[config.mk]
export PLATFORM = ihp-sg13g2
export DESIGN_NAME = ksa_gen
export DESIGN_NICKNAME = d
export VERILOG_FILES = /design/src/rtl/ksa_pkg.sv /design/src/rtl/ksa_gen.sv
export SDC_FILE = /design/constraint.sdc
export NUM_CORES = 1
export LEC_CHECK = 0
export BUFFER_PORTS_ARGS = -buffer_cell sg13g2_buf_2
export CORE_MARGIN = 20
export CORE_UTILIZATION = 24
export CTS_BUF_LIST = sg13g2_buf_2 sg13g2_buf_4 sg13g2_buf_8
export CTS_CLUSTER_DIAMETER = 40
export DETAILED_ROUTE_END_ITERATION = 16
export GPL_ROUTABILITY_DRIVEN = 0
export PLACE_DENSITY_LB_ADDON = 0.15
export SLEW_MARGIN = 5
export SYNTH_ARGS = -nofsm -noshare
export SYNTH_HDL_FRONTEND = slang
export SYNTH_SLANG_ARGS = --single-unit
[constraint.sdc]
create_clock -name clk -period 2.4 [get_ports clk]
set_clock_uncertainty 0.05 [all_clocks]
set_input_delay 0.48 -clock clk [delete_from_list [all_inputs] [get_ports clk]]
set_output_delay 0.48 -clock clk [all_outputs]
set_load 0.01 [all_outputs]
[src/rtl/ksa_pkg.sv]
// Shared definitions for the RC4 key-scheduling engine: default sizing and
// the controller state encoding.
package ksa_pkg;

  localparam int KEY_BYTES_DEF = 3;
  localparam int ADDR_W_DEF    = 8;

  // One state per memory cycle of the schedule. INIT is skipped when the
  // engine is configured to shuffle a pre-loaded table.
  typedef enum logic [2:0] {
    S_IDLE = 3'd0,
    S_INIT = 3'd1,
    S_RD_I = 3'd2,
    S_RD_J = 3'd3,
    S_WR_I = 3'd4,
    S_WR_J = 3'd5,
    S_DONE = 3'd6
  } ksa_state_t;

endpackage

[src/rtl/ksa_gen.sv]
// RC4 key-scheduling engine driving an external single-port RAM with a
// one-cycle read latency. Every i of the shuffle takes four cycles:
// read S[i], read S[j], write S[j] to i, then write S[i] to j.
// addr/wrdata are decoded from registered state, except in RD_J and WR_I
// where they must follow rddata in the same cycle to keep that cadence.
module ksa_gen
  import ksa_pkg::*;
#(
  parameter int KEY_BYTES = KEY_BYTES_DEF,
  parameter int ADDR_W    = ADDR_W_DEF,
  parameter int DO_INIT   = 1
) (
  input  logic                   clk,
  input  logic                   rst,
  input  logic                   en,
  output logic                   rdy,
  output logic                   done,
  input  logic [8*KEY_BYTES-1:0] key,
  output logic [ADDR_W-1:0]      addr,
  input  logic [ADDR_W-1:0]      rddata,
  output logic [ADDR_W-1:0]      wrdata,
  output logic                   wren
);

  // Width of the key-byte index; kept at least one bit for single-byte keys.
  localparam int KIDX_W = (KEY_BYTES > 1) ? $clog2(KEY_BYTES) : 1;

  ksa_state_t             state_reg;
  logic [ADDR_W-1:0]      i_reg;
  logic [ADDR_W-1:0]      j_reg;
  logic [ADDR_W-1:0]      si_reg;
  logic [KIDX_W-1:0]      kidx_reg;
  logic [8*KEY_BYTES-1:0] key_reg;
  logic                   rdy_reg;
  logic                   done_reg;
  logic                   wren_reg;

  logic                   i_last;
  logic                   kidx_last;
  logic [7:0]             kbyte;
  logic [ADDR_W-1:0]      kb;
  logic [ADDR_W-1:0]      jn;
  logic [ADDR_W-1:0]      addr_next;
  logic [ADDR_W-1:0]      wrdata_next;

  assign i_last    = &i_reg;
  assign kidx_last = (kidx_reg == KIDX_W'(KEY_BYTES - 1));

  // Select key byte (i mod KEY_BYTES); kidx_reg tracks that residue so no
  // divider is needed. Byte 0 sits in the most significant position.
  always_comb begin
    kbyte = 8'h00;
    for (int b = 0; b < KEY_BYTES; b++) begin
      if (kidx_reg == KIDX_W'(b)) begin
        kbyte = key_reg[8*(KEY_BYTES-1-b) +: 8];
      end
    end
  end

  assign kb = ADDR_W'(kbyte);
  assign jn = j_reg + rddata + kb;

  // Memory address and write data for the current state.
  always_comb begin
    addr_next   = '0;
    wrdata_next = '0;
    case (state_reg)
      S_INIT: begin
        addr_next   = i_reg;
        wrdata_next = i_reg;
      end
      S_RD_I: addr_next = i_reg;
      S_RD_J: addr_next = jn;
      S_WR_I: begin
        addr_next   = i_reg;
        wrdata_next = rddata;
      end
      S_WR_J: begin
        addr_next   = j_reg;
        wrdata_next = si_reg;
      end
      default: begin
        addr_next   = '0;
        wrdata_next = '0;
      end
    endcase
  end

  assign addr   = addr_next;
  assign wrdata = wrdata_next;
  assign rdy    = rdy_reg;
  assign done   = done_reg;
  assign wren   = wren_reg;

  // Controller: sequences the schedule and registers rdy/done/wren for the
  // state being entered.
  always_ff @(posedge clk or posedge rst) begin
    if (rst) begin
      state_reg <= S_IDLE;
      i_reg     <= '0;
      j_reg     <= '0;
      si_reg    <= '0;
      kidx_reg  <= '0;
      key_reg   <= '0;
      rdy_reg   <= 1'b1;
      done_reg  <= 1'b0;
      wren_reg  <= 1'b0;
    end else begin
      case (state_reg)
        S_IDLE: begin
          if (en) begin
            key_reg  <= key;
            i_reg    <= '0;
            j_reg    <= '0;
            kidx_reg <= '0;
            rdy_reg  <= 1'b0;
            if (DO_INIT != 0) begin
              state_reg <= S_INIT;
              wren_reg  <= 1'b1;
            end else begin
              state_reg <= S_RD_I;
              wren_reg  <= 1'b0;
            end
          end
        end
        S_INIT: begin
          if (i_last) begin
            i_reg     <= '0;
            state_reg <= S_RD_I;
            wren_reg  <= 1'b0;
          end else begin
            i_reg <= i_reg + ADDR_W'(1);
          end
        end
        S_RD_I: begin
          state_reg <= S_RD_J;
        end
        S_RD_J: begin
          si_reg    <= rddata;
          j_reg     <= jn;
          state_reg <= S_WR_I;
          wren_reg  <= 1'b1;
        end
        S_WR_I: begin
          state_reg <= S_WR_J;
        end
        S_WR_J: begin
          wren_reg <= 1'b0;
          if (i_last) begin
            state_reg <= S_DONE;
            done_reg  <= 1'b1;
          end else begin
            i_reg     <= i_reg + ADDR_W'(1);
            kidx_reg  <= kidx_last ? '0 : kidx_reg + KIDX_W'(1);
            state_reg <= S_RD_I;
          end
        end
        S_DONE: begin
          i_reg     <= '0;
          done_reg  <= 1'b0;
          rdy_reg   <= 1'b1;
          state_reg <= S_IDLE;
        end
        default: begin
          state_reg <= S_IDLE;
          rdy_reg   <= 1'b1;
          done_reg  <= 1'b0;
          wren_reg  <= 1'b0;
        end
      endcase
    end
  end

endmodule

==> results by group, run 1 <==
Synth
  • Area fraction in compound gates after synthesis: 17.5%
  • Number of standard cells after synthesis: 405
  • Proportion of synthesized chip area in sequential cells: 41.7%
  • Synthesized area per cell: 16.2 um2
  • Nets in the synthesized netlist: 440
  • Most repeated cell in the gate-level netlist after synthesis: dfrbpq_1
  • Post-synthesis instance area: 6570 um2
  • Count of different cell masters after synthesis: 32
  • Post-synthesis register bit count: 56
  • Xor/xnor share of the synthesized area: 5.74%
  • Synth area leader: dfrbpq_1
  • Share of the synthesized area in the top cell type: 41.7%
  • Flip-flop cell with the highest count after synthesis: dfrbpq_1
  • Total number of yosys warnings: 1
  • Top area cells in the synthesized netlist: dfrbpq_1, mux2_1, o21ai_1
  • Main combinational cell family by area after synthesis: compound AO/OA/AOI/OAI gates
  • Simple-gate portion of the synthesized area: 16.8%
  • Top cell types by occurrence after synthesis: dfrbpq_1, mux2_1, o21ai_1
  • Multiplexer area fraction after synthesis: 12.7%

Floorplan
  • Standard-cell rows: 43
  • Die outline area: 42200 um2
  • Chip Width: 206 um
  • Placeable Area: 26800 um2
  • Number of well taps: 0
  • Starting Density: 24.5%
  • DIE HEIGHT: 206 um
  • Io pins: 54

Run
  • Maxcap violations: 0

Placed design
  • Post-DP HPWL: 12.1 mm
  • Setup Slack @ Placement: -0.157 ns
  • I/O Buffers: 53
  • Cell area reported after detailed placement: 7280 um2
  • Cells after DPL: 499

STA
  • Fin worst setup slack: -0.139 ns
  • Unrepaired setup endpoints after global routing: true
  • Post-route minimum period: 2.54 ns
  • Number of setup violations in the final report: 4
  • Transition time at the pin with the least slew margin: 0.477 ns
  • Setup_tns: -0.517 ns
  • Number of hold violations in the final report: 0
  • Tightest slew margin relative to the limit: 81.0%
  • Worst hold margin: 0.239 ns
  • Period utilisation layout: 106%
  • Timing-limited maximum frequency: 394 MHz
  • Number of max-fanout violations in the final report: 0
  • Number of max-slew violations in the final report: 0

Drt
  • Post-route DRC: 0
  • Mean routed wirelength per cell: 29.0 um
  • Vias per cell: 6.14
  • Router iterations before antenna repair: 4
  • Metal3 WL post-DR: 7.49 mm
  • Detailed-routed wire length on Metal4: 253 um
  • Wire length reported by the detailed router: 15.3 mm
  • DRT antenna net count: 0
  • Drt first-iter violations: 110
  • Total number of vias: 3231
  • Length of routed wiring on Metal2: 7.52 mm

Critical path
  • Slowest stage delay, CP: 0.24 ns
  • Critical path required time: 1.87 ns
  • FF-to-FF Start: kidx_reg[1]
  • Kind of launch point of the worst setup path: flop
  • Critical path, cell by cell: buf_8 -> mux2_1 -> a221oi_1 -> nor4_2 -> a21oi_1 -> a21oi_2 -> nor3_2 -> mux2_2 -> nand4_1 -> mux2_1 -> nand2b_1 -> buf_2
  • Startpoint-to-endpoint class of the critical path: reg2out
  • Crit-path slowest cell: a221oi_1
  • Crit path arrival time: 2.01 ns
  • Max Fanout on Critical Path: 5
  • Crit-path most repeated cell: mux2_1
  • Reg-to-reg slack, setup: 0.37 ns
  • Nature of the critical path endpoint: output pin
  • Launching instance or port of the critical path: kidx_reg[1]

Final layout
  • Max FFs per register: 24
  • Final non-filler cell area: 7680 um2
  • Layout-stage area growth over the synthesis result: 16.8%
  • Reg area: 2750 um2
  • Ant. Diodes: 0
  • Core occupancy in the finished layout: 28.6%
  • Fillers: 1853
  • Layout cell share with drive strength beyond 1: 17.1%
  • Layout net count: 563
  • Count of placed standard cells in the final layout, fillers left out: 526
  • Footprint of the multi-input gates: 3480 um2

GRT
  • Initial antenna violation count: 0
  • First-pass GRT wire length: 23.9 mm
  • Vias in the first global route: 3511
  • Pin count of the biggest net entering global routing: 9
  • Grt ovf: 0
  • Global-route total usage across every layer: 5.05%

Power
  • Total power draw: 2.71 mW
  • Leakage: 1230 nW
  • Maximum vdd drop: 5150 uV
  • Power density over the cells: 352 nW/um2

Min path
  • Startpoint of the most critical hold path: wren
  • Path category of the worst min-delay check: reg2reg

Clocking
  • # H-tree levels: 3
  • Clock net sink count: 56
  • Clock slew at reported path FFs: 0.03 ns
  • Root buffer cell: buf_8
  • Clock tree from TritonCTS: built
  • Latest clock arrival within the worst-skew pair: 0.18 ns
  • Number of buffers inserted by hold repair at cts: 0
  • Clock tree buffer depth: 2
  • TritonCTS buffer count: 9

Status
  • Run status: finished with violations
  • Violations in the final reports: negative setup slack
-- worst paths after layout --
| kind | cells after the start | to |
|---|---|---|
| setup reg to reg | 16 | j_reg[6] |
| hold reg to reg | 2 | wren |
| setup / recovery | 12 | addr[5] |
| hold / removal | 2 | wren |
| min in group asynchronous | 3 | key_reg[2] |
| max in group asynchronous | 4 | si_reg[5] |
-- where the power goes --
| part | total, mW | internal [mW] | switching, mW |
|---|---|---|---|
| Sequential | 1.39 | 1.34 | 0.0511 |
| Clock | 0.516 | 0.277 | 0.238 |
| Combinational | 0.801 | 0.398 | 0.402 |
-- logic make-up after synthesis --
kind of cell | Yosys count
flip-flops | 56
AO/OA/AOI/OAI | 111
buffers and inverters | 37
multiplexers | 46
XOR/XNOR | 26
AND/OR/NAND/NOR | 129
-- placed cells by master, fill, tap and decap left out, types with 2 or more instances in the layout --
cell	synthesis	layout
dfrbpq_1	56	55
a221oi_1	3	3
and2_1	15	15
xor2_1	10	10
mux2_1	45	45
nor2b_1	16	16
o21ai_1	44	44
xnor2_1	16	16
buf_2	0	63
nand3_1	10	10
buf_1	21	74
a21oi_2	4	5
inv_1	7	7
or2_1	2	2
nor3_1	2	2
nand2_1	29	28
buf_8	5	12
and3_1	2	2
a21oi_1	18	17
nor2_1	34	33
a22oi_1	24	24
nand4_1	3	3
a21o_1	18	18
nand2b_1	10	10
-- routing by layer --
layer	vias up	GRT usage, %	part of all wire [%]
Metal5	-	0	0
Metal4	0	0	1.7
Metal3	35	8.80	49
Metal2	1493	11.7	49
Metal1	1703	-	-
-- layout make-up --
cell class	count	area share (%)
Multi-Input combinational cell	312	45.4
Sequential cell	56	35.7
Timing Repair Buffer	141	15.5
Clock buffer	9	2.76
Inverter	8	0.591
-- repair_timing --
item,4_1_cts,5_1_grt
resized for setup,7,2
setup buffers,17,2
setup endpoints to repair,6,6
pin swaps,15,7
-- critical path, delay by kind of cell, from the launching register on --
kind | cells | cell delay (ns)
multiplexers | 3 | 0.49
AND/OR/NAND/NOR | 4 | 0.54
AO/OA/AOI/OAI | 3 | 0.41
buffers and inverters | 2 | 0.19
flip-flops | 1 | 0.21
No activity file was read; power rests on OpenSTA's default activity.
==> run 2: changes to the inputs <==
--- a/config.mk
+++ b/config.mk
@@ -7,5 +7,5 @@
 export LEC_CHECK = 0
 export BUFFER_PORTS_ARGS = -buffer_cell sg13g2_buf_2
-export CORE_MARGIN = 20
+export CORE_MARGIN = 18
 export CORE_UTILIZATION = 24
 export CTS_BUF_LIST = sg13g2_buf_2 sg13g2_buf_4 sg13g2_buf_8
--- a/constraint.sdc
+++ b/constraint.sdc
@@ -3,3 +3,3 @@
 set_input_delay 0.48 -clock clk [delete_from_list [all_inputs] [get_ports clk]]
 set_output_delay 0.48 -clock clk [all_outputs]
-set_load 0.01 [all_outputs]
+set_load 0.1 [all_outputs]
==> run 2 against run 1 <==
  * The run still ends with negative setup slack unresolved
  * Flip-flop and latch count unchanged
  * Critical path depth increased by 4
  * Clock-buffer cell count unchanged
  * Fmax decreased by 4.4%
  * Cell area increased by 3.3%
  * Sequential power about the same
  * Non-clock buffer count increased by 10
  * Via count about the same
  * Critical path type unchanged
==> results by group, run 2 (synthesis gave the netlist of run 1 again) <==
Clocking
  • # H-tree levels: 3 (unchanged)
  • TritonCTS buffer count: 9 (unchanged)
  • Clock net sink count: 56 (unchanged)
  • Clock slew at reported path FFs: 0.04 ns (about the same)
  • Number of buffers inserted by hold repair at cts: 0 (unchanged)
  • Root buffer cell: buf_8
  • Clock tree from TritonCTS: built
  • Clock tree buffer depth: 2 (unchanged)
  • Latest clock arrival within the worst-skew pair: 0.18 ns (about the same)

Run
  • Maxcap violations: 0 (unchanged)

STA
  • Number of hold violations in the final report: 0 (unchanged)
  • Period utilisation layout: 111% (+4.9 points)
  • Fin worst setup slack: -0.257 ns (-0.118 ns)
  • Number of setup violations in the final report: 4 (unchanged)
  • Tightest slew margin relative to the limit: 86.7% (+5.7 points)
  • Worst hold margin: 0.236 ns (-0.00312 ns)
  • Number of max-fanout violations in the final report: 0 (unchanged)
  • Transition time at the pin with the least slew margin: 0.334 ns (-0.143 ns)
  • Number of max-slew violations in the final report: 0 (unchanged)
  • Unrepaired setup endpoints after global routing: true
  • Post-route minimum period: 2.66 ns (+0.118 ns)
  • Timing-limited maximum frequency: 376 MHz (-4.4%)

Drt
  • Vias per cell: 6.02 (-2.0%)
  • Metal3 WL post-DR: 7.52 mm (+0.36%)
  • Detailed-routed wire length on Metal4: 72 um (-72%)
  • Total number of vias: 3228 (-0.093%)
  • Router iterations before antenna repair: 4 (unchanged)
  • Length of routed wiring on Metal2: 7.67 mm (+2.1%)
  • Wire length reported by the detailed router: 15.3 mm (about the same)
  • Drt first-iter violations: 88 (-20%)
  • DRT antenna net count: 0 (unchanged)
  • Post-route DRC: 0 (unchanged)
  • Mean routed wirelength per cell: 28.5 um (-1.9%)

Floorplan
  • DIE HEIGHT: 202 um (-1.9%)
  • Die outline area: 40600 um2 (-3.9%)
  • Chip Width: 202 um (-1.9%)
  • Placeable Area: 26800 um2 (unchanged)
  • Io pins: 54 (unchanged)
  • Standard-cell rows: 43 (unchanged)
  • Number of well taps: 0 (unchanged)
  • Starting Density: 24.5% (unchanged)

GRT
  • First-pass GRT wire length: 23.3 mm (-2.4%)
  • Grt ovf: 0 (unchanged)
  • Global-route total usage across every layer: 5.13% (+0.082 points)
  • Pin count of the biggest net entering global routing: 9 (unchanged)
  • Initial antenna violation count: 0 (unchanged)
  • Vias in the first global route: 3511 (unchanged)

Critical path
  • Max Fanout on Critical Path: 6 (+1)
  • Critical path, cell by cell: buf_8 -> nor2b_2 -> buf_1 -> a221oi_1 -> nor4_2 -> nand3_1 -> a21oi_2 -> o21ai_1 -> buf_2 -> o21ai_1 -> nand3_1 -> buf_4 -> xnor2_1 -> o21ai_1 -> buf_2 -> buf_16
  • Kind of launch point of the worst setup path: flop
  • Slowest stage delay, CP: 0.22 ns (-0.02 ns)
  • Crit path arrival time: 2.13 ns (+0.12 ns)
  • Number of buffers and inverters on the critical path: 6 (+4)
  • Nature of the critical path endpoint: output pin
  • Crit-path slowest cell: dfrbpq_2
  • Startpoint-to-endpoint class of the critical path: reg2out
  • Critical path required time: 1.87 ns (about the same)
  • Kind of cell adding the most delay to the critical path: buffers and inverters
  • Crit-path most repeated cell: o21ai_1

Final layout
  • Layout-stage area growth over the synthesis result: 20.7%
  • Most frequent standard cell in the layout excluding fill and tap cells: buf_1
  • Ant. Diodes: 0 (unchanged)
  • Core occupancy in the finished layout: 29.6% (+0.95 points)
  • Max FFs per register: 24 (unchanged)
  • Layout net count: 573 (+1.8%)
  • Most frequent cells in the layout: buf_1, buf_2, dfrbpq_1
  • Layout cell share with drive strength beyond 1: 17.2% (+0.054 points)
  • Fillers: 1843 (-0.54%)

Placed design
  • Setup Slack @ Placement: -0.180 ns (-0.0223 ns)
  • Post-DP HPWL: 12.0 mm (-1.1%)
  • I/O Buffers: 53 (unchanged)

Power
  • Total power draw: 3.15 mW (+16%)
  • Maximum vdd drop: 8180 uV (+59%)
  • Power density over the cells: 397 nW/um2 (+13%)
  • Leakage: 1220 nW (-0.87%)

Status
  • Run status: finished with violations
  • Violations in the final reports: negative setup slack

Min path
  • Path category of the worst min-delay check: reg2reg
-- run 2: report_power, final --
group | switching (mW) | internal [mW]
Combinational | 0.669 | 0.574
Clock | 0.236 | 0.277
Sequential | 0.0525 | 1.34
Total | 0.958 | 2.19
-- run 2: worst reg2reg max path: stages, from the launching register on --
cell and delay (ns):
dfrbpq_2 0.22, buf_8 0.09, nor2b_2 0.11, buf_1 0.11, a221oi_1 0.11, nor4_2 0.17, nand3_1 0.14, a21oi_2 0.12
o21ai_1 0.10, buf_2 0.11, o21ai_1 0.05, nand3_1 0.10, buf_4 0.10, xnor2_1 0.10, buf_1 0.08, o21ai_1 0.08
-- run 2: metal layers --
| layer | track usage [%] | share of wire, % |
|---|---|---|
| Metal2 | 11.4 | 50 |
| Metal3 | 9.25 | 49 |
| Metal4 | 0.0331 | 0.47 |
| Metal5 | 0 | 0 |
-- run 2: layout make-up --
cell class                      instances  area [um2]  share of cell area [%]
Multi-Input combinational cell        312        3490                    43.9
Inverter                                8        45.4                   0.572
Timing Repair Buffer                  151        1450                    18.2
Sequential cell                        56        2750                    34.6
Clock buffer                            9         212                    2.67
-- run 2: stage by stage --
step	setup TNS, ns	std cells	cell area (um2)
after floorplan	-1.29	405	6570
after global placement	-0.565	508	7540
after detailed placement	-0.642	508	7540
after CTS	-0.976	526	7840
after global routing	-2.09	536	7940
final	-0.947	536	7940
-- run 2: path summary, 6_finish.rpt --
kind,cells past startpoint,startpoint,end,slack (ns)
setup / recovery,16,kidx_reg[1],addr[6],-0.26
hold / removal,2,wren,wren,0.24
setup reg to reg,15,kidx_reg[1],j_reg[6],0.43
hold reg to reg,2,wren,wren,0.24
max in group asynchronous,4,rst,j_reg[4],1.09
min in group asynchronous,2,rst,key_reg[6],0.56
-- run 2: what timing repair did --
action                     CTS  global route
gates resized for setup      6             6
setup endpoints to repair    6             7
setup buffers               12            13
pin swaps                   15            14
==> run 3: changes to the inputs <==
==> constraint.sdc (replaced) <==
create_clock -name clk -period 2.4 [get_ports clk]
set_clock_uncertainty 0.05 [all_clocks]
set_input_delay 0.36 -clock clk [delete_from_list [all_inputs] [get_ports clk]]
set_output_delay 0.36 -clock clk [all_outputs]
set_load 0.1 [all_outputs]
==> run 3 against run 2 <==
  * The run still ends with negative setup slack unresolved
  * Sequential share of layout area increased by 0.73 points
  * Fmax increased by 5.1%
  * Clock power up 11%
  * Critical endpoint is now addr[7]
  * Highest routed layer unchanged
==> results by group, run 3 (synthesis gave the netlist of run 1 again) <==
STA
  • Unrepaired setup endpoints after global routing: true
  • Number of hold violations in the final report: 0 (unchanged)
  • Tightest slew margin relative to the limit: 84.1% (-2.6 points)
  • Post-route minimum period: 2.53 ns (-0.130 ns)
  • Transition time at the pin with the least slew margin: 0.398 ns (+0.0645 ns)
  • Number of max-slew violations in the final report: 0 (unchanged)
  • Period utilisation layout: 105% (-5.4 points)
  • Fin worst setup slack: -0.127 ns (+0.130 ns)
  • Timing-limited maximum frequency: 396 MHz (+5.1%)
  • Setup_tns: -0.435 ns (+0.511 ns)
  • Number of setup violations in the final report: 4 (unchanged)
  • Number of max-fanout violations in the final report: 0 (unchanged)

Power
  • Power density over the cells: 408 nW/um2 (+2.8%)
  • Leakage: 1230 nW (+0.85%)
  • Total power draw: 3.17 mW (+0.76%)
  • Maximum vdd drop: 3830 uV (-53%)

GRT
  • Vias in the first global route: 3397 (-3.2%)
  • Pin count of the biggest net entering global routing: 9 (unchanged)
  • First-pass GRT wire length: 23.2 mm (-0.46%)
  • Grt ovf: 0 (unchanged)
  • Initial antenna violation count: 0 (unchanged)
  • Global-route total usage across every layer: 5.13% (about the same)

Critical path
  • Max Fanout on Critical Path: 7 (+1)
  • Startpoint-to-endpoint class of the critical path: reg2out
  • Critical path required time: 1.99 ns (+0.12 ns)
  • Crit path arrival time: 2.12 ns (about the same)
  • Number of buffers and inverters on the critical path: 5 (-1)
  • Nature of the critical path endpoint: output pin
  • Slowest stage delay, CP: 0.23 ns (about the same)
  • Crit-path slowest cell: dfrbpq_2
  • Crit-path most repeated cell: o21ai_1
  • Kind of cell adding the most delay to the critical path: simple AND/OR/NAND/NOR gates
  • Kind of launch point of the worst setup path: flop
  • Critical path, cell by cell: buf_1 -> mux2_1 -> a221oi_1 -> buf_2 -> nor4_2 -> nand3_1 -> a21oi_2 -> o21ai_1 -> o21ai_1 -> nand3_1 -> buf_1 -> o21ai_1 -> nand4_1 -> buf_2 -> buf_16

Floorplan
  • Number of well taps: 0 (unchanged)
  • Io pins: 54 (unchanged)
  • Chip Width: 202 um (unchanged)
  • Die outline area: 40600 um2 (unchanged)
  • Standard-cell rows: 43 (unchanged)
  • Placeable Area: 26800 um2 (unchanged)
  • DIE HEIGHT: 202 um (unchanged)
  • Starting Density: 24.5% (unchanged)

Placed design
  • I/O Buffers: 53 (unchanged)
  • Post-DP HPWL: 11.9 mm (-0.94%)

Run
  • Maxcap violations: 0 (unchanged)

Drt
  • Drt first-iter violations: 141 (+60%)
  • Wire length reported by the detailed router: 15.0 mm (-1.6%)
  • Mean routed wirelength per cell: 29.3 um (+3.0%)
  • Length of routed wiring on Metal2: 7.58 mm (-1.1%)
  • Detailed-routed wire length on Metal4: 43 um (-40%)
  • DRT antenna net count: 0 (unchanged)
  • Router iterations before antenna repair: 4 (unchanged)
  • Metal3 WL post-DR: 7.39 mm (-1.8%)
  • Vias per cell: 6.03 (about the same)
  • Total number of vias: 3085 (-4.4%)
  • Post-route DRC: 0 (unchanged)

Clocking
  • Clock net sink count: 56 (unchanged)
  • TritonCTS buffer count: 9 (unchanged)
  • Latest clock arrival within the worst-skew pair: 0.18 ns (about the same)
  • Root buffer cell: buf_8
  • Number of buffers inserted by hold repair at cts: 0 (unchanged)
  • # H-tree levels: 3 (unchanged)
  • Clock tree buffer depth: 2 (unchanged)
  • Clock slew at reported path FFs: 0.03 ns (about the same)
  • Clock tree from TritonCTS: built

Status
  • Violations in the final reports: negative setup slack
  • Run status: finished with violations

Min path
  • Path category of the worst min-delay check: reg2reg

Final layout
  • Ant. Diodes: 0 (unchanged)
  • Fillers: 1845 (+0.11%)
  • Layout cell share with drive strength beyond 1: 18.4% (+1.2 points)
  • Layout net count: 543 (-5.2%)
  • Most frequent cells in the layout: buf_2, buf_1, dfrbpq_1
  • Max FFs per register: 24 (unchanged)
  • Layout-stage area growth over the synthesis result: 18.3%
[run 3: changes by cell type in the layout (fill, tap and decap cells not counted), sizes merged]
cell  change
buf      -24
[run 3: final cells by class]
cell class                 count  area [um2]  area share [%]
multi-input combinational    312        3500            45.0
sequential                    56        2750            35.3
timing repair buffer         121        1220            15.7
clock buffer                  15         267            3.43
inverter                       8        45.4           0.583
[run 3: worst register-to-register path, stage by stage, from the launching register on]
cell	delay, ns
dfrbpq_2	0.23
buf_1	0.09
mux2_1	0.14
a221oi_1	0.07
buf_2	0.11
nor4_2	0.18
nand3_1	0.13
a21oi_2	0.11
o21ai_1	0.14
mux2_1	0.17
nand4_1	0.10
mux2_1	0.16
buf_1	0.07
a21o_1	0.11
[run 3: report_power, final]
group	total [mW]	switching [mW]	internal, mW
Clock	0.572	0.246	0.324
Sequential	1.39	0.0554	1.34
Combinational	1.21	0.658	0.549
Total	3.17	0.959	2.21
[run 3: timing repair]
item / in CTS / in global routing
setup buffers: 14 / 6
gates resized for setup: 3 / 8
pin swaps: 16 / 14
setup endpoints to repair: 4 / 5
cloned: 0 / 0
[run 3: final timing paths]
kind	cells past startpoint	slack, ns	end	from
setup / recovery	15	-0.13	addr[7]	kidx_reg[1]
hold / removal	2	0.24	wren	wren
setup reg to reg	13	0.41	j_reg[5]	kidx_reg[1]
hold reg to reg	2	0.24	wren	wren
max in group asynchronous	4	1.26	si_reg[2]	rst
min in group asynchronous	2	0.46	key_reg[23]	rst
[run 3: metrics by stage]
| stage | cells | area [um2] | hold slack (ns) | worst slack [ns] | utilization, % |
|---|---|---|---|---|---|
| after floorplan | 405 | 6580 | 0.212 | -0.182 | - |
| after global placement | 481 | 7340 | 0.232 | 0.0622 | 27.4 |
| after detailed placement | 481 | 7340 | 0.233 | 0.0210 | 27.4 |
| after CTS | 510 | 7720 | 0.243 | -0.160 | 28.8 |
| after global routing | 512 | 7780 | 0.256 | -0.330 | 29.0 |
| final | 512 | 7780 | 0.237 | -0.127 | 29.0 |
[run 3: routing by layer]
| metal | vias to the layer above | track usage [%] | part of all wire [%] |
|---|---|---|---|
| Metal3 | 12 | 8.99 | 49 |
| Metal5 | - | 0 | 0 |
| Metal4 | 0 | 0 | 0.29 |
| Metal1 | 1669 | - | - |
| Metal2 | 1404 | 11.8 | 51 |
